This design was run with modified .lib files in place of the original ASAP7 PDK's. Gate delays, capacitances and power were changed (see the excerpt below), so these are not the results of the original ASAP7. The PDK's .lef, .gds and wire RC files are unchanged.

## config.mk

```make
export PLATFORM = asap7
export DESIGN_NAME = xxhash64_feeder_flat
export DESIGN_NICKNAME = d
export VERILOG_FILES = /design/src/rtl/xxhash_pkg.sv /design/src/rtl/xxhash64_feeder_if.sv /design/src/rtl/xxhash_byte_packer.sv /design/src/rtl/xxhash64_feeder.sv /design/src/flat_wrapper.sv
export SDC_FILE = /design/constraint.sdc
export NUM_CORES = 1
export LEC_CHECK = 0
export BUFFER_PORTS_ARGS = -buffer_cell BUFx2_ASAP7_75t_R
export CAP_MARGIN = 20
export CORE_ASPECT_RATIO = 0.8
export CORE_MARGIN = 1.5
export CORE_UTILIZATION = 55
export CORNER = TC
export CTS_BUF_LIST = BUFx4_ASAP7_75t_R
export DETAILED_ROUTE_END_ITERATION = 16
export PLACE_DENSITY = 0.8
export RECOVER_POWER = 50
export REMOVE_ABC_BUFFERS = 1
export SETUP_SLACK_MARGIN = 2.0
export SLEW_MARGIN = 40
export SYNTH_ARGS = -nofsm -noshare
export SYNTH_HDL_FRONTEND = slang
export SYNTH_HIERARCHICAL = 1
export SYNTH_MINIMUM_KEEP_SIZE = 0
export SYNTH_SLANG_ARGS = --single-unit
export TC_NLDM_LIB_FILES = /design/modified/asap7sc7p5t_AO_RVT_TT_nldm_211120.lib /design/modified/asap7sc7p5t_INVBUF_RVT_TT_nldm_220122.lib /design/modified/asap7sc7p5t_OA_RVT_TT_nldm_211120.lib /design/modified/asap7sc7p5t_SIMPLE_RVT_TT_nldm_211120.lib /design/modified/asap7sc7p5t_SEQ_RVT_TT_nldm_220123.lib
```

## constraint.sdc

```tcl
# times in ps, capacitances in fF
create_clock -name clk -period 2200 [get_ports clk]
set_clock_uncertainty 10 [all_clocks]
set_input_delay 330 -clock clk [delete_from_list [all_inputs] [get_ports clk]]
set_output_delay 330 -clock clk [all_outputs]
set_load 1 [all_outputs]
```

## src/rtl/xxhash_pkg.sv

```systemverilog
// Shared definitions for the xxhash64 feeder slice.
// Contents: WORD_SIZE, the 64-bit core word type and the feeder state enum.
package xxhash_pkg;

  localparam int WORD_SIZE = 64;

  typedef logic [WORD_SIZE-1:0] word_t;

  typedef enum logic [1:0] {
    IDLE = 2'd0,
    PACK = 2'd1,
    REQ  = 2'd2,
    DONE = 2'd3
  } state_e;

endpackage

```

## src/rtl/xxhash64_feeder_if.sv

```systemverilog
// Bundle of every non-clock signal of the xxhash64 feeder.
// Ports (grouped):
//   seed channel   : seed_valid, seed, seed_empty -> ; <- seed_ready
//   byte stream    : s_valid, s_data, s_last -> ; <- s_ready
//   core side      : <- seed_in, add_to_hash, request_hash, input_bytes, word_bytes
//                    hash_ready, output_hash ->
//   result channel : <- res_valid, res_hash, res_len ; res_ready ->
// Modport slave is taken by the feeder, master by whatever surrounds it.
interface xxhash64_feeder_if #(
  parameter int IN_BYTES = 1,
  parameter int LEN_W    = 64
);
  import xxhash_pkg::*;

  logic                  seed_valid;
  word_t                 seed;
  logic                  seed_empty;
  logic                  seed_ready;
  logic                  s_valid;
  logic [8*IN_BYTES-1:0] s_data;
  logic                  s_last;
  logic                  s_ready;
  logic                  seed_in;
  logic                  add_to_hash;
  logic                  request_hash;
  word_t                 input_bytes;
  logic [3:0]            word_bytes;
  logic                  hash_ready;
  word_t                 output_hash;
  logic                  res_valid;
  word_t                 res_hash;
  logic [LEN_W-1:0]      res_len;
  logic                  res_ready;

  modport slave (
    input  seed_valid, seed, seed_empty, s_valid, s_data, s_last,
           hash_ready, output_hash, res_ready,
    output seed_ready, s_ready, seed_in, add_to_hash, request_hash,
           input_bytes, word_bytes, res_valid, res_hash, res_len
  );

  modport master (
    output seed_valid, seed, seed_empty, s_valid, s_data, s_last,
           hash_ready, output_hash, res_ready,
    input  seed_ready, s_ready, seed_in, add_to_hash, request_hash,
           input_bytes, word_bytes, res_valid, res_hash, res_len
  );

endinterface

```

## src/rtl/xxhash_byte_packer.sv

```systemverilog
// Little-endian beat-to-word packer.
// Keeps the partially filled 64-bit word and its fill count. For the beat
// being accepted this cycle it presents the merged word, its valid byte count
// and whether that beat completes a word (full word or last beat). The
// caller registers the word; the buffer is cleared on the same edge.
// Ports:
//   clk, rst      clock, asynchronous active-high reset
//   beat_fire     a beat is accepted this cycle
//   beat_data     beat payload, byte 0 in [7:0]
//   beat_last     accepted beat ends the message
//   word_done     merged word must be emitted
//   word          buffer merged with the current beat, unused bytes zero
//   word_bytes    valid bytes in word (1..8)
module xxhash_byte_packer
  import xxhash_pkg::*;
#(
  parameter int IN_BYTES = 1
) (
  input  logic                  clk,
  input  logic                  rst,
  input  logic                  beat_fire,
  input  logic [8*IN_BYTES-1:0] beat_data,
  input  logic                  beat_last,
  output logic                  word_done,
  output word_t                 word,
  output logic [3:0]            word_bytes
);

  localparam logic [3:0] BEAT_BYTES = 4'(IN_BYTES);

  logic [3:0] fill_q, fill_d;
  word_t      pack_q, pack_d;
  logic [3:0] fill_sum_s;
  word_t      beat_word_s;

  // Merge the incoming beat at the current fill offset and update the buffer.
  always_comb begin
    fill_sum_s  = fill_q + BEAT_BYTES;
    beat_word_s = word_t'(beat_data) << {fill_q, 3'b000};
    word        = pack_q | beat_word_s;
    word_bytes  = fill_sum_s;
    word_done   = beat_fire && (beat_last || (fill_sum_s == 4'd8));
    pack_d      = pack_q;
    fill_d      = fill_q;
    if (word_done) begin
      pack_d = {WORD_SIZE{1'b0}};
      fill_d = 4'd0;
    end else if (beat_fire) begin
      pack_d = word;
      fill_d = fill_sum_s;
    end else begin
      pack_d = pack_q;
      fill_d = fill_q;
    end
  end

  // Pack buffer and fill count registers.
  always_ff @(posedge clk or posedge rst) begin
    if (rst) begin
      pack_q <= {WORD_SIZE{1'b0}};
      fill_q <= 4'd0;
    end else begin
      pack_q <= pack_d;
      fill_q <= fill_d;
    end
  end

endmodule

```

## src/rtl/xxhash64_feeder.sv

```systemverilog
// Upstream feeder of the xxhash64 core.
// Takes one seed per message, then a valid/ready byte stream with a last
// flag, packs it little-endian into 64-bit words and drives the core strobes
// (seed_in / add_to_hash / request_hash). The core result is captured and
// offered on a valid/ready result port together with the message length.
// Ports:
//   clk  clock
//   rst  asynchronous active-high reset; discards any message in flight
//   bus  xxhash64_feeder_if.slave: seed, stream, core and result channels
// All core-side and result outputs come straight from flops.
module xxhash64_feeder
  import xxhash_pkg::*;
#(
  parameter int IN_BYTES = 1,
  parameter int LEN_W    = 64
) (
  input  logic             clk,
  input  logic             rst,
  xxhash64_feeder_if.slave bus
);

  localparam logic [LEN_W-1:0] LEN_INC = LEN_W'(IN_BYTES);

  state_e           state_q, state_d;
  logic             seed_ready_q, seed_ready_d;
  logic             s_ready_q, s_ready_d;
  logic             seed_in_q, seed_in_d;
  logic             add_to_hash_q, add_to_hash_d;
  logic             request_hash_q, request_hash_d;
  word_t            input_bytes_q, input_bytes_d;
  logic [3:0]       word_bytes_q, word_bytes_d;
  logic             res_valid_q, res_valid_d;
  word_t            res_hash_q, res_hash_d;
  logic [LEN_W-1:0] res_len_q, res_len_d;
  logic [LEN_W-1:0] len_q, len_d;

  logic             beat_fire_s;
  logic             word_done_s;
  word_t            word_s;
  logic [3:0]       word_bytes_s;

  assign beat_fire_s = bus.s_valid && s_ready_q;

  xxhash_byte_packer #(
    .IN_BYTES (IN_BYTES)
  ) u_packer (
    .clk        (clk),
    .rst        (rst),
    .beat_fire  (beat_fire_s),
    .beat_data  (bus.s_data),
    .beat_last  (bus.s_last),
    .word_done  (word_done_s),
    .word       (word_s),
    .word_bytes (word_bytes_s)
  );

  // Message FSM: next state, next strobes, length and result capture.
  always_comb begin
    state_d        = state_q;
    seed_in_d      = 1'b0;
    add_to_hash_d  = 1'b0;
    request_hash_d = 1'b0;
    input_bytes_d  = input_bytes_q;
    word_bytes_d   = 4'd0;
    res_valid_d    = res_valid_q;
    res_hash_d     = res_hash_q;
    res_len_d      = res_len_q;
    len_d          = len_q;
    case (state_q)
      IDLE: begin
        if (bus.seed_valid && seed_ready_q) begin
          input_bytes_d = bus.seed;
          seed_in_d     = 1'b1;
          len_d         = {LEN_W{1'b0}};
          state_d       = bus.seed_empty ? REQ : PACK;
        end else begin
          state_d = IDLE;
        end
      end
      PACK: begin
        if (beat_fire_s) begin
          len_d = len_q + LEN_INC;
          if (word_done_s) begin
            add_to_hash_d = 1'b1;
            input_bytes_d = word_s;
            word_bytes_d  = word_bytes_s;
          end else begin
            add_to_hash_d = 1'b0;
          end
          state_d = bus.s_last ? REQ : PACK;
        end else begin
          state_d = PACK;
        end
      end
      REQ: begin
        // Only a hash_ready seen while the request is already up counts;
        // the first REQ cycle is the final add_to_hash / seed_in cycle.
        if (request_hash_q && bus.hash_ready) begin
          res_hash_d     = bus.output_hash;
          res_len_d      = len_q;
          res_valid_d    = 1'b1;
          request_hash_d = 1'b0;
          state_d        = DONE;
        end else begin
          request_hash_d = 1'b1;
          state_d        = REQ;
        end
      end
      DONE: begin
        if (bus.res_ready) begin
          res_valid_d = 1'b0;
          state_d     = IDLE;
        end else begin
          state_d = DONE;
        end
      end
      default: begin
        state_d = IDLE;
      end
    endcase
    seed_ready_d = (state_d == IDLE);
    s_ready_d    = (state_d == PACK);
  end

  // State, strobe, data and result registers.
  always_ff @(posedge clk or posedge rst) begin
    if (rst) begin
      state_q        <= IDLE;
      seed_ready_q   <= 1'b1;
      s_ready_q      <= 1'b0;
      seed_in_q      <= 1'b0;
      add_to_hash_q  <= 1'b0;
      request_hash_q <= 1'b0;
      input_bytes_q  <= {WORD_SIZE{1'b0}};
      word_bytes_q   <= 4'd0;
      res_valid_q    <= 1'b0;
      res_hash_q     <= {WORD_SIZE{1'b0}};
      res_len_q      <= {LEN_W{1'b0}};
      len_q          <= {LEN_W{1'b0}};
    end else begin
      state_q        <= state_d;
      seed_ready_q   <= seed_ready_d;
      s_ready_q      <= s_ready_d;
      seed_in_q      <= seed_in_d;
      add_to_hash_q  <= add_to_hash_d;
      request_hash_q <= request_hash_d;
      input_bytes_q  <= input_bytes_d;
      word_bytes_q   <= word_bytes_d;
      res_valid_q    <= res_valid_d;
      res_hash_q     <= res_hash_d;
      res_len_q      <= res_len_d;
      len_q          <= len_d;
    end
  end

  assign bus.seed_ready   = seed_ready_q;
  assign bus.s_ready      = s_ready_q;
  assign bus.seed_in      = seed_in_q;
  assign bus.add_to_hash  = add_to_hash_q;
  assign bus.request_hash = request_hash_q;
  assign bus.input_bytes  = input_bytes_q;
  assign bus.word_bytes   = word_bytes_q;
  assign bus.res_valid    = res_valid_q;
  assign bus.res_hash     = res_hash_q;
  assign bus.res_len      = res_len_q;

endmodule

```

## src/flat_wrapper.sv

```systemverilog
// flat-port wrapper written by rule: the top's interface ports become plain ports
module xxhash64_feeder_flat import xxhash_pkg::*;
#(
  parameter int IN_BYTES = 1,
  parameter int LEN_W    = 64
)
  (clk, rst, bus_seed_valid, bus_seed, bus_seed_empty, bus_s_valid, bus_s_data, bus_s_last, bus_hash_ready, bus_output_hash, bus_res_ready, bus_seed_ready, bus_s_ready, bus_seed_in, bus_add_to_hash, bus_request_hash, bus_input_bytes, bus_word_bytes, bus_res_valid, bus_res_hash, bus_res_len);
  xxhash64_feeder_if #(.IN_BYTES(IN_BYTES), .LEN_W(LEN_W)) bus_i ();
  input  logic clk;
  input  logic rst;
  input wire logic [$bits(bus_i.seed_valid)-1:0] bus_seed_valid;
  input wire logic [$bits(bus_i.seed)-1:0] bus_seed;
  input wire logic [$bits(bus_i.seed_empty)-1:0] bus_seed_empty;
  input wire logic [$bits(bus_i.s_valid)-1:0] bus_s_valid;
  input wire logic [$bits(bus_i.s_data)-1:0] bus_s_data;
  input wire logic [$bits(bus_i.s_last)-1:0] bus_s_last;
  input wire logic [$bits(bus_i.hash_ready)-1:0] bus_hash_ready;
  input wire logic [$bits(bus_i.output_hash)-1:0] bus_output_hash;
  input wire logic [$bits(bus_i.res_ready)-1:0] bus_res_ready;
  output wire logic [$bits(bus_i.seed_ready)-1:0] bus_seed_ready;
  output wire logic [$bits(bus_i.s_ready)-1:0] bus_s_ready;
  output wire logic [$bits(bus_i.seed_in)-1:0] bus_seed_in;
  output wire logic [$bits(bus_i.add_to_hash)-1:0] bus_add_to_hash;
  output wire logic [$bits(bus_i.request_hash)-1:0] bus_request_hash;
  output wire logic [$bits(bus_i.input_bytes)-1:0] bus_input_bytes;
  output wire logic [$bits(bus_i.word_bytes)-1:0] bus_word_bytes;
  output wire logic [$bits(bus_i.res_valid)-1:0] bus_res_valid;
  output wire logic [$bits(bus_i.res_hash)-1:0] bus_res_hash;
  output wire logic [$bits(bus_i.res_len)-1:0] bus_res_len;
  assign bus_i.seed_valid = bus_seed_valid;
  assign bus_i.seed = bus_seed;
  assign bus_i.seed_empty = bus_seed_empty;
  assign bus_i.s_valid = bus_s_valid;
  assign bus_i.s_data = bus_s_data;
  assign bus_i.s_last = bus_s_last;
  assign bus_i.hash_ready = bus_hash_ready;
  assign bus_i.output_hash = bus_output_hash;
  assign bus_i.res_ready = bus_res_ready;
  assign bus_seed_ready = bus_i.seed_ready;
  assign bus_s_ready = bus_i.s_ready;
  assign bus_seed_in = bus_i.seed_in;
  assign bus_add_to_hash = bus_i.add_to_hash;
  assign bus_request_hash = bus_i.request_hash;
  assign bus_input_bytes = bus_i.input_bytes;
  assign bus_word_bytes = bus_i.word_bytes;
  assign bus_res_valid = bus_i.res_valid;
  assign bus_res_hash = bus_i.res_hash;
  assign bus_res_len = bus_i.res_len;
  xxhash64_feeder #(.IN_BYTES(IN_BYTES), .LEN_W(LEN_W)) u_core (.clk(clk), .rst(rst), .bus(bus_i));
endmodule
```

## asap7_excerpts/config.mk

```make
# From asap7/config.mk (excerpt)
# A value set with ?= is a default, which the design's own settings replace.
export DONT_USE_CELLS          = *x1p*_ASAP7* *xp*_ASAP7*
export DONT_USE_CELLS          += SDF* ICG*
export PLACE_DENSITY ?= 0.60
export MIN_ROUTING_LAYER       ?= M2
export MIN_CLK_ROUTING_LAYER   ?= M4
export MAX_ROUTING_LAYER       ?= M7
```

## asap7_excerpts/tech.lef

```lef
# From asap7/lef/asap7_tech_1x_201209.lef (excerpt)
LAYER M1
  TYPE ROUTING ;
  DIRECTION VERTICAL ;
  PITCH 0.036 ;
  WIDTH 0.018 ;
END M1
LAYER M2
  TYPE ROUTING ;
  DIRECTION HORIZONTAL ;
  WIDTH 0.018 ;
  PITCH 0.045 0.036 ;
END M2
LAYER M3
  TYPE ROUTING ;
  DIRECTION VERTICAL ;
  PITCH 0.036 ;
  WIDTH 0.018 ;
END M3
LAYER M4
  TYPE ROUTING ;
  DIRECTION HORIZONTAL ;
  PITCH 0.048 ;
  WIDTH 0.024 ;
END M4
LAYER M5
  TYPE ROUTING ;
  DIRECTION VERTICAL ;
  PITCH 0.048 ;
  WIDTH 0.024 ;
END M5
LAYER M6
  TYPE ROUTING ;
  DIRECTION HORIZONTAL ;
  PITCH 0.064 ;
  WIDTH 0.032 ;
END M6
LAYER M7
  TYPE ROUTING ;
  DIRECTION VERTICAL ;
  PITCH 0.064 ;
  WIDTH 0.032 ;
  TYPE ROUTING ;
  DIRECTION VERTICAL ;
END M7
# From asap7/lef/asap7sc7p5t_28_R_1x_220121a.lef (excerpt)
SITE asap7sc7p5t
  CLASS CORE ;
  SIZE 0.054 BY 0.270 ;
END asap7sc7p5t
```

## asap7_excerpts/setRC.tcl

```tcl
# From asap7/setRC.tcl (excerpt)
# kohm/um and fF/um, for estimates until the routed wires are extracted.
set_layer_rc -layer M2 -resistance 4.62311E-02 -capacitance 1.84542E-01
set_layer_rc -layer M3 -resistance 3.63251E-02 -capacitance 1.53955E-01
set_layer_rc -layer M4 -resistance 2.03083E-02 -capacitance 1.89434E-01
set_layer_rc -layer M5 -resistance 1.93005E-02 -capacitance 1.71593E-01
set_layer_rc -layer M6 -resistance 1.18619E-02 -capacitance 1.76146E-01
set_layer_rc -layer M7 -resistance 1.25311E-02 -capacitance 1.47030E-01
set_wire_rc -signal -resistance 3.23151E-02 -capacitance 1.73323E-01
set_wire_rc -clock -resistance 5.13971E-02 -capacitance 1.44549E-01
```

## asap7_excerpts/modified/cells.lib

```liberty
/* modified .lib: these are not the original PDK's values */
/* Excerpt of the modified library that the flow read. Cells: for some kinds of gate, the type with
   the most total area after synthesis of run 1. It also covers part of the worst setup path after
   synthesis of run 1. Delay tables are given for some arcs of that path, cut to the rows and
   columns near its slews and loads. Where several tables fit an arc's edges, the slowest sets its
   delay; tables that set no delay on this path are left out. The other tables are samples, cut to
   their first index points. Units and nominal conditions, the same in each file, are given once.
   Other cells, attributes and tables are omitted. */
/* /design/modified/asap7sc7p5t_AO_RVT_TT_nldm_211120.lib (modified) */
library (asap7sc7p5t_AO_RVT_TT_nldm_211120) {
  delay_model : table_lookup;
  capacitive_load_unit (1,ff);
  leakage_power_unit : "1pW";
  time_unit : "1ps";
  voltage_unit : "1V";
  nom_voltage : 0.7;
  lu_table_template (delay_template_7x7_x1) {
    variable_1 : input_net_transition;
    variable_2 : total_output_net_capacitance;
  }
  power_lut_template (power_template_7x7_x1) {
    variable_1 : input_transition_time;
    variable_2 : total_output_net_capacitance;
  }
  cell (AO21x1_ASAP7_75t_R) {
    area : 0.08748;
    leakage_power () {
      value : 168.653;
    }
    pin (Y) {
      direction : output;
      function : "(A1 * A2) + (B)";
      timing () {
        related_pin : "B";
        timing_sense : positive_unate;
        timing_type : combinational;
        when : "(!A1 * A2)";
        cell_rise (delay_template_7x7_x1) {
          index_1 ("10, 20, 40");
          index_2 ("0.72, 1.44");
          values ( \
            "12.8771, 15.4424", \
            "15.3409, 17.914", \
            "18.7826, 21.3965" \
          );
        }
      }
      internal_power () {
        related_pin : "B";
        when : "(!A1 * !A2)";
        rise_power (power_template_7x7_x1) {
          index_1 ("5, 10, 20");
          index_2 ("0.72, 1.44, 2.88");
          values ( \
            "0.068729, 0.0714857, 0.0737426", \
            "0.0659002, 0.0685012, 0.070841", \
            "0.0631285, 0.0653206, 0.0682734" \
          );
        }
      }
    }
    pin (A1) {
      direction : input;
      capacitance : 0.45038;
      rise_capacitance : 0.45038;
      fall_capacitance : 0.443458;
    }
    pin (A2) {
      direction : input;
      capacitance : 0.461716;
      rise_capacitance : 0.461716;
      fall_capacitance : 0.461384;
    }
    pin (B) {
      direction : input;
      capacitance : 0.462297;
      rise_capacitance : 0.457253;
      fall_capacitance : 0.462297;
    }
  }
}
/* /design/modified/asap7sc7p5t_INVBUF_RVT_TT_nldm_220122.lib (modified) */
library (asap7sc7p5t_INVBUF_RVT_TT_nldm_211120) {
  lu_table_template (delay_template_7x7_x1) {
    variable_1 : input_net_transition;
    variable_2 : total_output_net_capacitance;
  }
  power_lut_template (power_template_7x7_x1) {
    variable_1 : input_transition_time;
    variable_2 : total_output_net_capacitance;
  }
  cell (BUFx2_ASAP7_75t_R) {
    area : 0.0729;
    leakage_power () {
      value : 136.426;
    }
    pin (Y) {
      direction : output;
      function : "A";
      timing () {
        related_pin : "A";
        timing_sense : positive_unate;
        timing_type : combinational;
        cell_fall (delay_template_7x7_x1) {
          index_1 ("5, 10, 20, 40, 80");
          index_2 ("2.88, 5.76, 11.52");
          values ( \
            "22.5936, 28.1195, 38.2816", \
            "24.3859, 29.9125, 40.0751", \
            "28.1601, 33.6163, 43.886", \
            "35.0927, 40.641, 50.8446", \
            "44.6719, 50.5058, 60.8196" \
          );
        }
      }
      internal_power () {
        related_pin : "A";
        rise_power (power_template_7x7_x1) {
          index_1 ("5, 10, 20");
          index_2 ("1.44, 2.88");
          values ( \
            "0.175531, 0.183925", \
            "0.171849, 0.179547", \
            "0.164187, 0.1691" \
          );
        }
      }
    }
    pin (A) {
      direction : input;
      capacitance : 0.502222;
      rise_capacitance : 0.502222;
      fall_capacitance : 0.502176;
    }
  }
  cell (INVx1_ASAP7_75t_R) {
    area : 0.04374;
    leakage_power () {
      value : 71.6223;
    }
    pin (Y) {
      direction : output;
      function : "!A";
      timing () {
        related_pin : "A";
        timing_sense : negative_unate;
        timing_type : combinational;
        cell_rise (delay_template_7x7_x1) {
          index_1 ("10, 20, 40");
          index_2 ("0.72, 1.44");
          values ( \
            "6.17655, 8.24729", \
            "8.23117, 10.8407", \
            "11.1398, 14.696" \
          );
        }
      }
    }
    pin (A) {
      direction : input;
      capacitance : 0.663323;
      rise_capacitance : 0.663323;
      fall_capacitance : 0.663022;
    }
  }
}
/* /design/modified/asap7sc7p5t_OA_RVT_TT_nldm_211120.lib (modified) */
library (asap7sc7p5t_OA_RVT_TT_nldm_211120) {
  lu_table_template (delay_template_7x7_x1) {
    variable_1 : input_net_transition;
    variable_2 : total_output_net_capacitance;
  }
  cell (OA21x2_ASAP7_75t_R) {
    area : 0.10206;
    leakage_power () {
      value : 197.382;
    }
    pin (Y) {
      direction : output;
      function : "(A1 * B) + (A2 * B)";
      timing () {
        related_pin : "A1";
        timing_sense : positive_unate;
        timing_type : combinational;
        cell_rise (delay_template_7x7_x1) {
          index_1 ("5, 10, 20");
          index_2 ("1.44, 2.88");
          values ( \
            "22.297, 26.1955", \
            "23.9047, 27.8005", \
            "27.404, 31.2406" \
          );
        }
      }
    }
    pin (A1) {
      direction : input;
      capacitance : 0.416013;
      rise_capacitance : 0.410359;
      fall_capacitance : 0.416013;
    }
    pin (A2) {
      direction : input;
      capacitance : 0.438668;
      rise_capacitance : 0.437943;
      fall_capacitance : 0.438668;
    }
    pin (B) {
      direction : input;
      capacitance : 0.42949;
      rise_capacitance : 0.42949;
      fall_capacitance : 0.423833;
    }
  }
}
/* /design/modified/asap7sc7p5t_SIMPLE_RVT_TT_nldm_211120.lib (modified) */
library (asap7sc7p5t_SIMPLE_RVT_TT_nldm_211120) {
  lu_table_template (delay_template_7x7_x1) {
    variable_1 : input_net_transition;
    variable_2 : total_output_net_capacitance;
  }
  cell (AND3x1_ASAP7_75t_R) {
    area : 0.08748;
    leakage_power () {
      value : 128.973;
    }
    pin (Y) {
      direction : output;
      function : "(A * B * C)";
      timing () {
        related_pin : "A";
        timing_sense : positive_unate;
        timing_type : combinational;
        cell_fall (delay_template_7x7_x1) {
          index_1 ("10, 20, 40");
          index_2 ("0.72, 1.44");
          values ( \
            "11.7263, 13.716", \
            "14.2134, 16.2203", \
            "17.6527, 19.7511" \
          );
        }
      }
    }
    pin (A) {
      direction : input;
      capacitance : 0.672321;
      rise_capacitance : 0.671576;
      fall_capacitance : 0.672321;
    }
    pin (B) {
      direction : input;
      capacitance : 0.630437;
      rise_capacitance : 0.630437;
      fall_capacitance : 0.616855;
    }
    pin (C) {
      direction : input;
      capacitance : 0.629611;
      rise_capacitance : 0.629611;
      fall_capacitance : 0.614776;
    }
  }
  cell (NAND2x1_ASAP7_75t_R) {
    area : 0.08748;
    leakage_power () {
      value : 105.833;
    }
    pin (Y) {
      direction : output;
      function : "(!A) + (!B)";
      timing () {
        related_pin : "A";
        timing_sense : negative_unate;
        timing_type : combinational;
        cell_rise (delay_template_7x7_x1) {
          index_1 ("5, 10");
          index_2 ("0.72, 1.44");
          values ( \
            "14.1129, 18.1442", \
            "16.4458, 20.6094" \
          );
        }
      }
    }
    pin (A) {
      direction : input;
      capacitance : 1.01989;
      rise_capacitance : 1.01989;
      fall_capacitance : 0.98259;
    }
    pin (B) {
      direction : input;
      capacitance : 1.02004;
      rise_capacitance : 1.01851;
      fall_capacitance : 1.02004;
    }
  }
  cell (NOR2x1_ASAP7_75t_R) {
    area : 0.08748;
    leakage_power () {
      value : 110.785;
    }
    pin (Y) {
      direction : output;
      function : "(!A * !B)";
      timing () {
        related_pin : "A";
        timing_sense : negative_unate;
        timing_type : combinational;
        cell_fall (delay_template_7x7_x1) {
          index_1 ("10, 20, 40, 80");
          index_2 ("0.72, 1.44");
          values ( \
            "8.17393, 10.1005", \
            "10.6556, 12.8129", \
            "14.1252, 17.1521", \
            "19.0994, 22.9386" \
          );
        }
      }
    }
    pin (A) {
      direction : input;
      capacitance : 0.991346;
      rise_capacitance : 0.954106;
      fall_capacitance : 0.991346;
    }
    pin (B) {
      direction : input;
      capacitance : 1.00701;
      rise_capacitance : 1.00701;
      fall_capacitance : 1.00456;
    }
  }
  cell (OR2x2_ASAP7_75t_R) {
    area : 0.08748;
    leakage_power () {
      value : 315.391;
    }
    pin (Y) {
      direction : output;
      function : "(A) + (B)";
      timing () {
        related_pin : "B";
        timing_sense : positive_unate;
        timing_type : combinational;
        cell_fall (delay_template_7x7_x1) {
          index_1 ("10, 20, 40");
          index_2 ("1.44, 2.88");
          values ( \
            "28.4365, 32.4765", \
            "32.2396, 36.2804", \
            "39.254, 43.3554" \
          );
        }
      }
    }
    pin (A) {
      direction : input;
      capacitance : 0.50165;
      rise_capacitance : 0.490503;
      fall_capacitance : 0.50165;
    }
    pin (B) {
      direction : input;
      capacitance : 0.515556;
      rise_capacitance : 0.515556;
      fall_capacitance : 0.514363;
    }
  }
  cell (TIEHIx1_ASAP7_75t_R) {
    area : 0.04374;
    leakage_power () {
      value : 1.13988;
    }
    pin (H) {
      direction : output;
      function : "1";
    }
  }
  cell (XOR2x2_ASAP7_75t_R) {
    area : 0.16038;
    leakage_power () {
      value : 239.295;
    }
    pin (Y) {
      direction : output;
      function : "(A * !B) + (!A * B)";
      timing () {
        related_pin : "A";
        timing_sense : positive_unate;
        timing_type : combinational;
        when : "!B";
        cell_rise (delay_template_7x7_x1) {
          index_1 ("5, 10");
          index_2 ("1.44, 2.88, 5.76");
          values ( \
            "19.9337, 23.3144, 29.1083", \
            "20.9776, 24.3559, 30.1497" \
          );
        }
      }
    }
    pin (A) {
      direction : input;
      capacitance : 0.939254;
      rise_capacitance : 0.85593;
      fall_capacitance : 0.939254;
    }
    pin (B) {
      direction : input;
      capacitance : 0.991472;
      rise_capacitance : 0.991472;
      fall_capacitance : 0.983624;
    }
  }
}
/* /design/modified/asap7sc7p5t_SEQ_RVT_TT_nldm_220123.lib (modified) */
library (asap7sc7p5t_SEQ_RVT_TT_nldm_220123) {
  lu_table_template (delay_template_7x7) {
    variable_1 : input_net_transition;
    variable_2 : total_output_net_capacitance;
  }
  power_lut_template (passive_power_template_7x1) {
    variable_1 : input_transition_time;
  }
  cell (DFFASRHQNx1_ASAP7_75t_R) {
    area : 0.37908;
    leakage_power () {
      value : 406.863;
    }
    pin (QN) {
      direction : output;
      function : "IQN";
      timing () {
        related_pin : "CLK";
        timing_sense : non_unate;
        timing_type : rising_edge;
        cell_rise (delay_template_7x7) {
          index_1 ("5, 10, 20");
          index_2 ("0.72, 1.44");
          values ( \
            "57.4403, 63.2493", \
            "59.372, 65.1791", \
            "63.13, 68.9565" \
          );
        }
      }
    }
    pin (CLK) {
      direction : input;
      capacitance : 0.513818;
      rise_capacitance : 0.513818;
      fall_capacitance : 0.511817;
      internal_power () {
        when : "(!D * !RESETN * !SETN * !QN)";
        rise_power (passive_power_template_7x1) {
          index_1 ("5, 10");
          values ( \
            "0.259004, 0.256185" \
          );
        }
      }
    }
    pin (D) {
      direction : input;
      capacitance : 0.623464;
      rise_capacitance : 0.623464;
      fall_capacitance : 0.620218;
    }
    pin (RESETN) {
      direction : input;
      capacitance : 0.821167;
      rise_capacitance : 0.821167;
      fall_capacitance : 0.81843;
    }
    pin (SETN) {
      direction : input;
      capacitance : 1.19819;
      rise_capacitance : 1.19574;
      fall_capacitance : 1.19819;
    }
    ff (IQN,IQNN) {
      clear : "!SETN";
      clocked_on : "CLK";
      next_state : "!D";
      preset : "!RESETN";
    }
  }
}
```

The following results are with the modified .lib, not the original.
======== Cells and area after synthesis of run 1, for the excerpt's cell types ========
cells by type
  cell type         count  area (um^2)
  DFFASRHQNx1       336    127.371
  BUFx2             262    19.100
  AO21x1            204    17.846
  OA21x2            141    14.390
  INVx1             293    12.816
  AND3x1            107    9.360
  OR2x2             85     7.436
  NAND2x1           80     6.998
  NOR2x1            76     6.648
  XOR2x2            12     1.925
  TIEHIx1           2      0.087
  other types (26)  309    36.260
  total             1907   260.238

======== Cell delays on the worst setup path before layout of run 1 ========
No wires, ideal clock.
launch
  path type ............................... input to register
  arrival at the input port ............... 330.0 ps
arc by arc
  cell type  pins  edges       slew at the input (ps)  load (fF)  arc delay (ps)  arrival at the output (ps)
  AND2x2     B->Y  fall->fall  0.0                     2.70       15.0            345.0
  BUFx4f     A->Y  fall->fall  10.6                    7.89       25.7            370.7
  INVx1      A->Y  fall->rise  18.7                    0.91       8.6             379.3
  BUFx2      A->Y  rise->rise  9.7                     4.73       27.4            406.7
  NOR2x1     A->Y  rise->fall  25.7                    0.67       11.5            418.2
  AND3x1     A->Y  fall->fall  11.4                    0.50       11.5            429.6
  BUFx2      A->Y  fall->fall  5.2                     3.53       23.9            453.5
  OR2x2      B->Y  fall->fall  17.3                    1.00       30.0            483.5
  BUFx2      A->Y  fall->fall  11.9                    5.02       29.2            512.7
  BUFx2      A->Y  fall->fall  22.3                    10.05      42.1            554.8
  NOR2x1     B->Y  fall->rise  39.6                    0.46       10.8            565.6
  AO21x1     B->Y  rise->rise  13.0                    0.62       13.3            578.9
end of the path
  arrival time ............................ 578.9 ps
  required time ........................... 2168.9 ps
  path slack .............................. 1590.0 ps

The following results are with the modified .lib, not the original.
==> qor.yml, run 1 <==
cts:
  cts_setup_buffers: 0
  cts_resized: 0
  clk_pin_slew_ps: 19
  clock_latency_ps: 108
  cts_tree: "done"
  numCtsBuffers: 66
  postCtsHoldBufs: 0
  cts_buffer_depth: 3
  cts_sinks: 336
  htree_levels: 3
  cts_root_buf: "BUFx4"
setup_path:
  reg2regPathDepth: 6
  reg2reg_to: "u_core/bus.res_len[57]"
  cp.required_ps: 2315
  cp.arrival_ps: 847
  rrSetupSlack_ps: 1621
  timing.critical_path.to_type: "asynchronous set/reset pin"
  critPathLaunchType: "input pin"
  reg2reg_from: "u_core/state_q[0]"
  crit_fanout: 37
  critPathKind: "in -> async"
yosys:
  yosysUniqueCellTypes: 37
  ys_warn_count: 34
  syn-cell-area_um2: 260
  synthTopCellsByArea: "DFFASRHQNx1 (49%), BUFx2 (7.3%), AO21x1 (6.9%)"
  yosysTopAreaCell: "DFFASRHQNx1"
  netlist.area_leader.share_pct: 48.9
  ys_ff_latch: 336
  postSynthAreaPerCell_um2: 0.136
  yosysMostFrequentCell: "DFFASRHQNx1"
  synthTopCellsByCount: "DFFASRHQNx1 (336), INVx1 (293), BUFx2 (262)"
  syn-instance-count: 1907
  synth_seq_area_share_pct: 48.9
  synth_flop_cell: "DFFASRHQNx1"
  async_flop_share_pct: 100
pwr:
  leakage_nw: 269
  seq_power_share_pct: 39.5
  p_comb_share_pct: 39.5
  p_sw_share_pct: 35.6
  powerDensity_nw_per_um2: 2370
  internal-power_w: 0.000446
  power.switching_w: 0.000246
  ir_drop_mv: 0.710
  pwr-share-clk_pct: 21.0
timing:
  period_needed_ps: 732
  setup_violations: 0
  tightest_slew_ps: 459
  slew_violations: 69
  rsz0062_at_grt: "no"
  slew_headroom_pct: -43.5
  fin_crit_sh_pct: 33.3
  setup_tns_ps: 0
  hold_violations: 0
  fmax_mhz: 1370
layout:
  fin_util_pct: 62.7
  drive_above_1_share_pct: 32.5
  stdcell_area_um2: 292
  syn2layout_area_growth_pct: 12.2
  regArea_um2: 127
  multi_input_area_um2: 92.8
  finalNetCount: 2511
  final_cells: 2544
  num-fill-cells: 2350
  n_antenna_cell: 0
floorplanning:
  floorplan.die.height_um: 22.5
  ios: 346
  coreArea_um2: 466
  dieArea_um2: 613
  rows: 71
  die_x_um: 27.3
  initial_core_util_pct: 55.9
grt:
  grt_use_total_pct: 10.9
  grt_pass1_vias: 16525
  grt_overflow_total: 0
  grt_start_max_net_pins: 107
  grt_pass1_wl_um: 8710
drt:
  drc_errors: 0
  wirelength_um: 5790
  routedWlPerCell_um: 2.27
  drtIter0Drc: 609
  dr.pass1.iters: 4
  drtAntennaViolNets: 0
  vias: 18553
  viasPerCell: 7.29
place:
  gp_congestion: 0.587
  io_buffer_count: 345
  place_hpwl_um: 4100
  dpl_cell_area_um2: 281
  dp_cells: 2429
min_path:
  min_path_type: "reg -> reg"
  holdPathStages: 2
  hold_start: "u_core/u_packer/pack_q[58]"
  holdPathEnd: "u_core/u_packer/pack_q[58]"
run_status:
  violations: "max-capacitance violations, max-slew violations"
  status: "complete, but fails checks"
flow_run:
  maxCapViolCount: 1
==> worst max path at each step <==
| stage | from | slack, ps | endpoint |
|---|---|---|---|
| after floorplan | rst | 1037 | u_core/bus.seed_ready |
| after global placement | bus_hash_ready | 1422 | u_core/bus.res_len[63] |
| after detailed placement | bus_hash_ready | 1458 | u_core/bus.res_len[57] |
| after CTS | bus_hash_ready | 1571 | u_core/bus.res_len[57] |
| after global routing | rst | 1453 | u_core/len_q[22] |
| final | rst | 1468 | u_core/len_q[22] |
==> logic make-up after synthesis <==
| logic type | Yosys count | synth area share, % |
|---|---|---|
| flops | 336 | 48.9 |
| compound gates | 448 | 17.4 |
| simple gates | 490 | 17.2 |
| xor+xnor | 19 | 1.17 |
| other cells | 2 | 0.0336 |
| buf+inv | 612 | 15.3 |
==> flip-flops by register name (all words and copies together) (netlist names) <==
signal and flops:
u_core/bus.input_bytes 64, u_core/bus.res_hash 64, u_core/bus.res_len 64, u_core/len_q 64
u_core/u_packer/pack_q 64, u_core/bus.word_bytes 4, u_core/u_packer/fill_q 4, u_core/state_q 2
u_core/bus.add_to_hash 1, u_core/bus.request_hash 1, u_core/bus.res_valid 1, u_core/bus.s_ready 1
u_core/bus.seed_in 1, u_core/bus.seed_ready 1
==> per-layer routing <==
metal	wire length [um]	GRT usage, %
M3	2660	20.5
M2	1960	25.7
M4	861	4.42
M7	0	0
M6	0	0
M5	299	3.51
==> metrics by stage <==
| step | setup WS, ps | hold WS (ps) | total power [W] |
|---|---|---|---|
| after floorplan | 1037 | 55.9 | 0.000450 |
| after global placement | 1422 | 57.3 | 0.000535 |
| after detailed placement | 1458 | 57.4 | 0.000544 |
| final | 1468 | 56.6 | 0.000693 |
| after global routing | 1453 | 58.3 | 0.000719 |
| after CTS | 1571 | 56.9 | 0.000688 |
==> cell type report <==
cell class | count | share of cell area (%)
clock inverters | 10 | 0.200
tie cells | 336 | 5.03
clock buffers | 93 | 3.25
well taps | 142 | 1.42
multi-input cells | 957 | 31.8
repair buffers | 377 | 10.3
inverters | 293 | 4.39
flip-flops and latches | 336 | 43.6
==> power by group through the flow <==
stage	clock, W	combinational, W	sequential, W
after floorplan	0	0.000173	0.000277
after global placement	0	0.000259	0.000276
after detailed placement	0	0.000267	0.000277
after CTS	0.000146	0.000268	0.000273
after global routing	0.000154	0.000289	0.000277
final	0.000146	0.000274	0.000273
==> cell usage in the layout, fill, tap and decap left out, types with 8 or more instances in the layout <==
cell type	count
AO32x1	48
AND2x2	27
OR4x1	43
AND3x1	107
AO21x1	204
DFFASRHQNx1	336
BUFx4	93
AND4x1	9
OA211x2	12
NAND2x1	81
OR5x1	14
AO33x2	8
OR2x2	85
XOR2x2	12
OA21x2	141
INVx2	11
OR3x1	40
NOR2x1	76
BUFx2	360
TIEHIx1	336
INVx1	292
OAI21x1	25
==> worst max-delay path: stages <==
cell and delay [ps]:
BUFx2 18, INVx1 26, BUFx2 91, BUFx2 104, BUFx2 82, BUFx2 78, BUFx12 55
(Power assumes the default switching activity.)
==> run 2: changes to the inputs <==
==> constraint.sdc (replaced) <==
# times in ps, capacitances in fF
create_clock -name clk -period 730 [get_ports clk]
set_clock_uncertainty 10 [all_clocks]
set_input_delay 109.5 -clock clk [delete_from_list [all_inputs] [get_ports clk]]
set_output_delay 109.5 -clock clk [all_outputs]
set_load 1 [all_outputs]
The following results are with the modified .lib, not the original.
==> run 2 against run 1 <==
- the flow still finishes with violations (max-capacitance violations, max-slew violations)
- non-clock buffer count grew 1
- first-iteration DRC count shrank 6.2%
- routed wire length grew 2.5%
- worst setup slack lost 1300 ps
- sequential share of layout area grew 0.16 points
- core utilization shrank 0.23 points
- critical endpoint is now u_core/len_q[31]
- largest power group is now sequential cells
- highest routed layer unchanged
==> qor.yml, run 2 (synthesized netlist as in run 1, its figures left out) <==
setup_path:
  critPathKind: "in -> async"
  rrSetupSlack_ps: 193  # -1428 ps
  cp.depth: 4  # -3
  slowest_stage: "INVx1"
  crit_fanout: 72  # +95%
  cp.arrival_ps: 661  # -185 ps
  cp.required_ps: 850  # -1465 ps
  reg2reg_to: "u_core/bus.res_len[28]"
  startpoint: "rst"
  crit_family: "buffers and inverters"
  cpPeakStageDelay_ps: 175  # +70 ps
  crit_buf_inv: 4  # -3
  critPathCapture: "u_core/len_q[31]"
  reg2regPathDepth: 5  # -1
  reg2reg_from: "u_core/state_q[0]"
  critPathLaunchType: "input pin"
  crit_path_cell_trace: "BUFx2 -> INVx1 -> BUFx2 -> BUFx2"
  timing.critical_path.to_type: "asynchronous set/reset pin"
  cpMostUsedCell: "BUFx2"
timing:
  setup_violations: 0  # unchanged
  period_needed_ps: 541
  fmax_mhz: 1850
  rsz0062_at_grt: "no"
  hold_violations: 0  # unchanged
  tightest_slew_ps: 552  # +92.7 ps
  finalWorstSetupSlack_ps: 189  # -1279 ps
  hold_slack_ps: 21.7  # -35.0 ps
  fin_crit_sh_pct: 74.2
  slew_violations: 166  # +140%
  slew_headroom_pct: -72.4  # -29 points
floorplanning:
  ios: 346  # unchanged
  initial_core_util_pct: 55.9  # unchanged
  dieArea_um2: 613  # unchanged
  coreArea_um2: 466  # unchanged
  die_x_um: 27.3  # unchanged
  floorplan.die.height_um: 22.5  # unchanged
  rows: 71  # unchanged
drt:
  drtIter0Drc: 571  # -6.2%
  viasPerCell: 7.34  # +0.60%
  dr.pass1.iters: 4  # unchanged
  vias: 18642  # +0.48%
  drc_errors: 0  # unchanged
  drtAntennaViolNets: 0  # unchanged
  wirelength_um: 5930  # +2.5%
  routedWlPerCell_um: 2.33  # +2.6%
layout:
  stdcell_area_um2: 291  # -0.37%
  fin_util_pct: 62.5  # -0.23 points
  drive_above_1_share_pct: 32.4  # -0.084 points
  syn2layout_area_growth_pct: 11.8
  finalNetCount: 2512  # +0.040%
  n_antenna_cell: 0  # unchanged
  final_cells: 2541  # -0.12%
  final_common_cell: "BUFx2"
  final_cell_mix: "BUFx2 (361), DFFASRHQNx1 (336), TIEHIx1 (336)"
grt:
  grt_pass1_wl_um: 8950  # +2.7%
  grt_start_max_net_pins: 74  # -31%
  grt_pass1_vias: 16677  # +0.92%
  grt_overflow_total: 0  # unchanged
  grt_use_total_pct: 11.3  # +0.32 points
place:
  post-place-ws_ps: 261  # -1196 ps
  io_buffer_count: 345  # unchanged
  gp_congestion: 0.584  # -0.41%
  dpl_cell_area_um2: 282  # +0.47%
  place_hpwl_um: 4260  # +3.8%
  dp_cells: 2435  # +0.25%
run_status:
  violations: "max-capacitance violations, max-slew violations"
  status: "complete, but fails checks"
cts:
  clk_pin_slew_ps: 20  # about the same
  cts_buffer_depth: 3  # unchanged
  cts_root_buf: "BUFx4"
  cts_sinks: 336  # unchanged
  numCtsBuffers: 66  # unchanged
  cts_tree: "done"
  cts_resized: 0  # unchanged
  htree_levels: 3  # unchanged
  clock_latency_ps: 106  # -2 ps
pwr:
  ir_drop_mv: 2.32  # +230%
  p_sw_share_pct: 35.7  # +0.075 points
  p_comb_share_pct: 39.3  # -0.2 points
  seq_power_share_pct: 39.8  # +0.3 points
  leakage_nw: 267  # -0.77%
  powerDensity_nw_per_um2: 7130  # +200%
  internal-power_w: 0.00133  # +200%
  pwr-share-clk_pct: 20.9  # about the same
  power.switching_w: 0.000739  # +200%
min_path:
  min_path_type: "in -> reg"
flow_run:
  maxCapViolCount: 2  # +1
==> run 2: area by class of cell <==
| type | count | area [um2] |
|---|---|---|
| fill | 2372 | 175 |
| sequential | 336 | 127 |
| multi-input combinational | 957 | 92.9 |
| timing repair buffer | 378 | 29.2 |
| tie | 336 | 14.7 |
| inverter | 293 | 12.8 |
| clock buffer | 92 | 9.39 |
| tap | 142 | 4.14 |
| clock inverter | 7 | 0.408 |
==> run 2: worst min-delay path, cell delays in order <==
cell and delay [ps]:
BUFx2 15, AO21x1 15, AO21x1 15
==> run 2: power groups by stage <==
stage / combinational (W) / clock (W) / sequential [W]
5_1_grt: 0.000863 / 0.000458 / 0.000835
4_1_cts: 0.000825 / 0.000436 / 0.000824
2_1_floorplan: 0.000520 / 0 / 0.000835
3_5_place_dp: 0.000821 / 0 / 0.000835
6_report: 0.000815 / 0.000434 / 0.000825
3_3_place_gp: 0.000784 / 0 / 0.000833
==> run 2: metal layers <==
metal / track usage (%) / routed length [um] / vias to the layer above
M3: 21.6 / 2760 / 1690
M1: - / - / 6613
M7: 0 / 0 / -
M5: 3.39 / 292 / 0
M6: 0 / 0 / 0
M4: 4.59 / 919 / 337
M2: 26.1 / 1950 / 10002
==> run 2: timing repair <==
| item | 4_1_cts | 5_1_grt |
|---|---|---|
| hold buffers | 1 | 0 |
| endpoints found under the hold margin | 1 | 0 |
| setup buffers | 0 | 0 |
==> run 2: how the worst min path moves through the flow <==
| stage | startpoint | endpoint | slack (ps) | cells after the start |
|---|---|---|---|---|
| after floorplan | u_core/u_packer/pack_q[56] | u_core/u_packer/pack_q[56] | 56 | 2 |
| after global placement | u_core/u_packer/pack_q[59] | u_core/u_packer/pack_q[59] | 57 | 2 |
| after detailed placement | u_core/u_packer/pack_q[63] | u_core/u_packer/pack_q[63] | 58 | 2 |
| after CTS | rst | u_core/bus.input_bytes[8] | 12 | 2 |
| after global routing | bus_seed[39] | u_core/bus.input_bytes[39] | 10 | 3 |
| final | bus_seed[61] | u_core/bus.input_bytes[61] | 22 | 3 |
==> run 2: per-stage QoR <==
step	TNS, ps	total power, W
global placement	0	0.00162
floorplan	-26331	0.00136
CTS	0	0.00208
finish	0	0.00207
detailed placement	0	0.00166
global route	0	0.00216
==> run 3: changes to the inputs <==
--- a/config.mk
+++ b/config.mk
@@ -9,7 +9,7 @@
 export CAP_MARGIN = 20
 export CORE_ASPECT_RATIO = 0.8
 export CORE_MARGIN = 1.5
-export CORE_UTILIZATION = 55
+export CORE_UTILIZATION = 53
 export CORNER = TC
 export CTS_BUF_LIST = BUFx4_ASAP7_75t_R
 export DETAILED_ROUTE_END_ITERATION = 16
==> constraint.sdc (replaced) <==
# times in ps, capacitances in fF
create_clock -name clk -period 440 [get_ports clk]
set_clock_uncertainty 10 [all_clocks]
set_input_delay 66 -clock clk [delete_from_list [all_inputs] [get_ports clk]]
set_output_delay 66 -clock clk [all_outputs]
set_load 1 [all_outputs]
The following results are with the modified .lib, not the original.
==> run 3 against run 2 <==
- the run still ends with max-capacitance violations, max-slew violations unresolved
- first-iteration DRC count rose by 9.1%
- count of clock-buffer cells in the layout up 3
- register-to-register slack got worse by 170 ps
- non-clock buffer count up 310
- sequential share of layout area decreased by 3.3 points
- global-route usage rose by 0.15 points
- critical path depth is 2 higher
- largest power group is now combinational logic
- cell area rose by 8.1%
- die area is 3.3% higher
- via count is 8.2% higher
- routed wire length is 6.1% higher
==> qor.yml, run 3 (synthesized netlist as in run 1, its figures left out) <==
floorplanning:
  rows: 72  # +1.4%
  die_x_um: 27.8  # +1.7%
  ios: 346  # unchanged
  initial_core_util_pct: 54.1  # -1.7 points
  dieArea_um2: 634  # +3.3%
  floorplan.die.height_um: 22.8  # +1.6%
  coreArea_um2: 481  # +3.2%
pwr:
  p_comb_share_pct: 41.1  # +1.8 points
  pwr-share-clk_pct: 20.8  # about the same
  powerDensity_nw_per_um2: 11300  # +58%
  internal-power_w: 0.00227  # +70%
  power.switching_w: 0.00126  # +71%
  leakage_nw: 292  # +9.5%
  ir_drop_mv: 2.90  # +25%
  p_sw_share_pct: 35.7  # +0.067 points
  seq_power_share_pct: 38.1  # -1.7 points
timing:
  setup_violations: 0  # unchanged
  rsz0062_at_grt: "no"
  finalWorstSetupSlack_ps: 26.4  # -162 ps
  slew_headroom_pct: -50.1  # +22 points
  tightest_slew_ps: 480  # -71.6 ps
  hold_violations: 0  # unchanged
  period_needed_ps: 414
  fmax_mhz: 2420
  fin_crit_sh_pct: 94.0
  slew_violations: 67  # -60%
cts:
  cts_setup_buffers: 0  # unchanged
  clock_latency_ps: 109  # +3 ps
  numCtsBuffers: 66  # unchanged
  clk_pin_slew_ps: 19  # about the same
  cts_root_buf: "BUFx4"
  cts_tree: "done"
  cts_buffer_depth: 3  # unchanged
  cts_sinks: 336  # unchanged
  htree_levels: 3  # unchanged
  cts_resized: 0  # unchanged
drt:
  wl_m2_um: 1970  # +0.87%
  drc_errors: 0  # unchanged
  drtAntennaViolNets: 0  # unchanged
  dr.pass1.iters: 4  # unchanged
  wl_m3_um: 3100  # +12%
  wl_m4_um: 971  # +5.7%
  viasPerCell: 7.06  # -3.8%
  wirelength_um: 6290  # +6.1%
  vias: 20177  # +8.2%
  routedWlPerCell_um: 2.20  # -5.7%
  drtIter0Drc: 623  # +9.1%
setup_path:
  critPathLaunchType: "register"
  rrSetupSlack_ps: 26  # -167 ps
  reg2reg_from: "u_core/len_q[22]"
  cp.arrival_ps: 502  # -160 ps
  startpoint: "u_core/len_q[22]"
  crit_fanout: 13  # -82%
  timing.critical_path.to_type: "register"
  critPathKind: "reg -> reg"
  cp.required_ps: 528  # -322 ps
grt:
  grt_overflow_total: 0  # unchanged
  grt_pass1_vias: 18094  # +8.5%
  grt_pass1_wl_um: 9480  # +5.9%
  grt_start_max_net_pins: 69  # -6.8%
  grt_use_total_pct: 11.4  # +0.15 points
flow_run:
  maxCapViolCount: 1  # -1
layout:
  final_common_cell: "BUFx2"
  num-fill-cells: 2264  # -4.6%
  drive_above_1_share_pct: 40.2  # +7.8 points
  syn2layout_area_growth_pct: 20.8
  final_cells: 2858  # +12%
  finalNetCount: 2822  # +12%
  n_antenna_cell: 0  # unchanged
  final_cell_mix: "BUFx2 (634), DFFASRHQNx1 (336), TIEHIx1 (336)"
place:
  dp_cells: 2476  # +1.7%
  io_buffer_count: 345  # unchanged
  place_hpwl_um: 4240  # -0.55%
  post-place-ws_ps: 34.0  # -227 ps
  gp_congestion: 0.576  # -1.5%
run_status:
  violations: "max-capacitance violations, max-slew violations"
  status: "complete, but fails checks"
min_path:
  min_path_type: "in -> reg"
  hold_start: "bus_seed_empty"
## run 3: layout make-up
class	instances	area [um2]	area share (%)
flip-flops and latches	336	127	40.5
multi-input cells	957	92.8	29.5
repair buffers	688	52.3	16.6
tie cells	336	14.7	4.67
inverters	293	12.8	4.08
clock buffers	95	9.70	3.08
well taps	144	4.20	1.34
clock inverters	9	0.525	0.167
## run 3: per-stage QoR
step | total power, W | util, % | hold slack, ps | instance area [um2] | TNS (ps)
CTS | 0.00349 | 64.5 | 0.549 | 310 | 0
finish | 0.00354 | 65.4 | 8.43 | 314 | 0
floorplan | 0.00225 | - | 51.7 | 248 | -155028
detailed placement | 0.00274 | 59.0 | 57.3 | 284 | 0
global route | 0.00367 | 65.4 | 0.200 | 314 | 0
global placement | 0.00271 | 59.0 | 57.3 | 283 | 0
## run 3: routing by layer
metal / up-vias / global-route usage [%] / share of wire (%)
M7: - / 0 / 0
M6: 0 / 0 / 0
M5: 0 / 2.85 / 3.9
M4: 309 / 4.45 / 15
M3: 1916 / 22.9 / 49
M2: 10714 / 25.8 / 31
M1: 7238 / - / -
## run 3: worst paths after layout
check / to / cells after the start
min in group asynchronous: u_core/u_packer/pack_q[32] / 6
worst max register to register: u_core/len_q[62] / 6
max in group asynchronous: u_core/bus.res_len[38] / 7
worst min register to register: u_core/u_packer/pack_q[63] / 2
worst min-delay path: u_core/bus.s_ready / 5
worst max-delay path: u_core/len_q[62] / 6
## run 3: what timing repair did
| item | in CTS | in global routing |
|---|---|---|
| endpoints found under the setup margin | 0 | 0 |
| hold buffers | 217 | 53 |
| endpoints found under the hold margin | 319 | 90 |
## run 3: power by group through the flow
stage | sequential [W] | clock, W | combinational, W
2_1_floorplan | 0.00139 | 0 | 0.000863
3_3_place_gp | 0.00136 | 0 | 0.00135
3_5_place_dp | 0.00136 | 0 | 0.00137
4_1_cts | 0.00135 | 0.000736 | 0.00141
5_1_grt | 0.00136 | 0.000773 | 0.00153
6_report | 0.00135 | 0.000737 | 0.00145
## run 3: critical path, cell delays in order, from the launching register on
cell,delay [ps]
DFFASRHQNx1,70
OR4x1,53
OR5x1,73
OR3x1,56
OR3x2,72
OR4x1,53
AND3x1,14
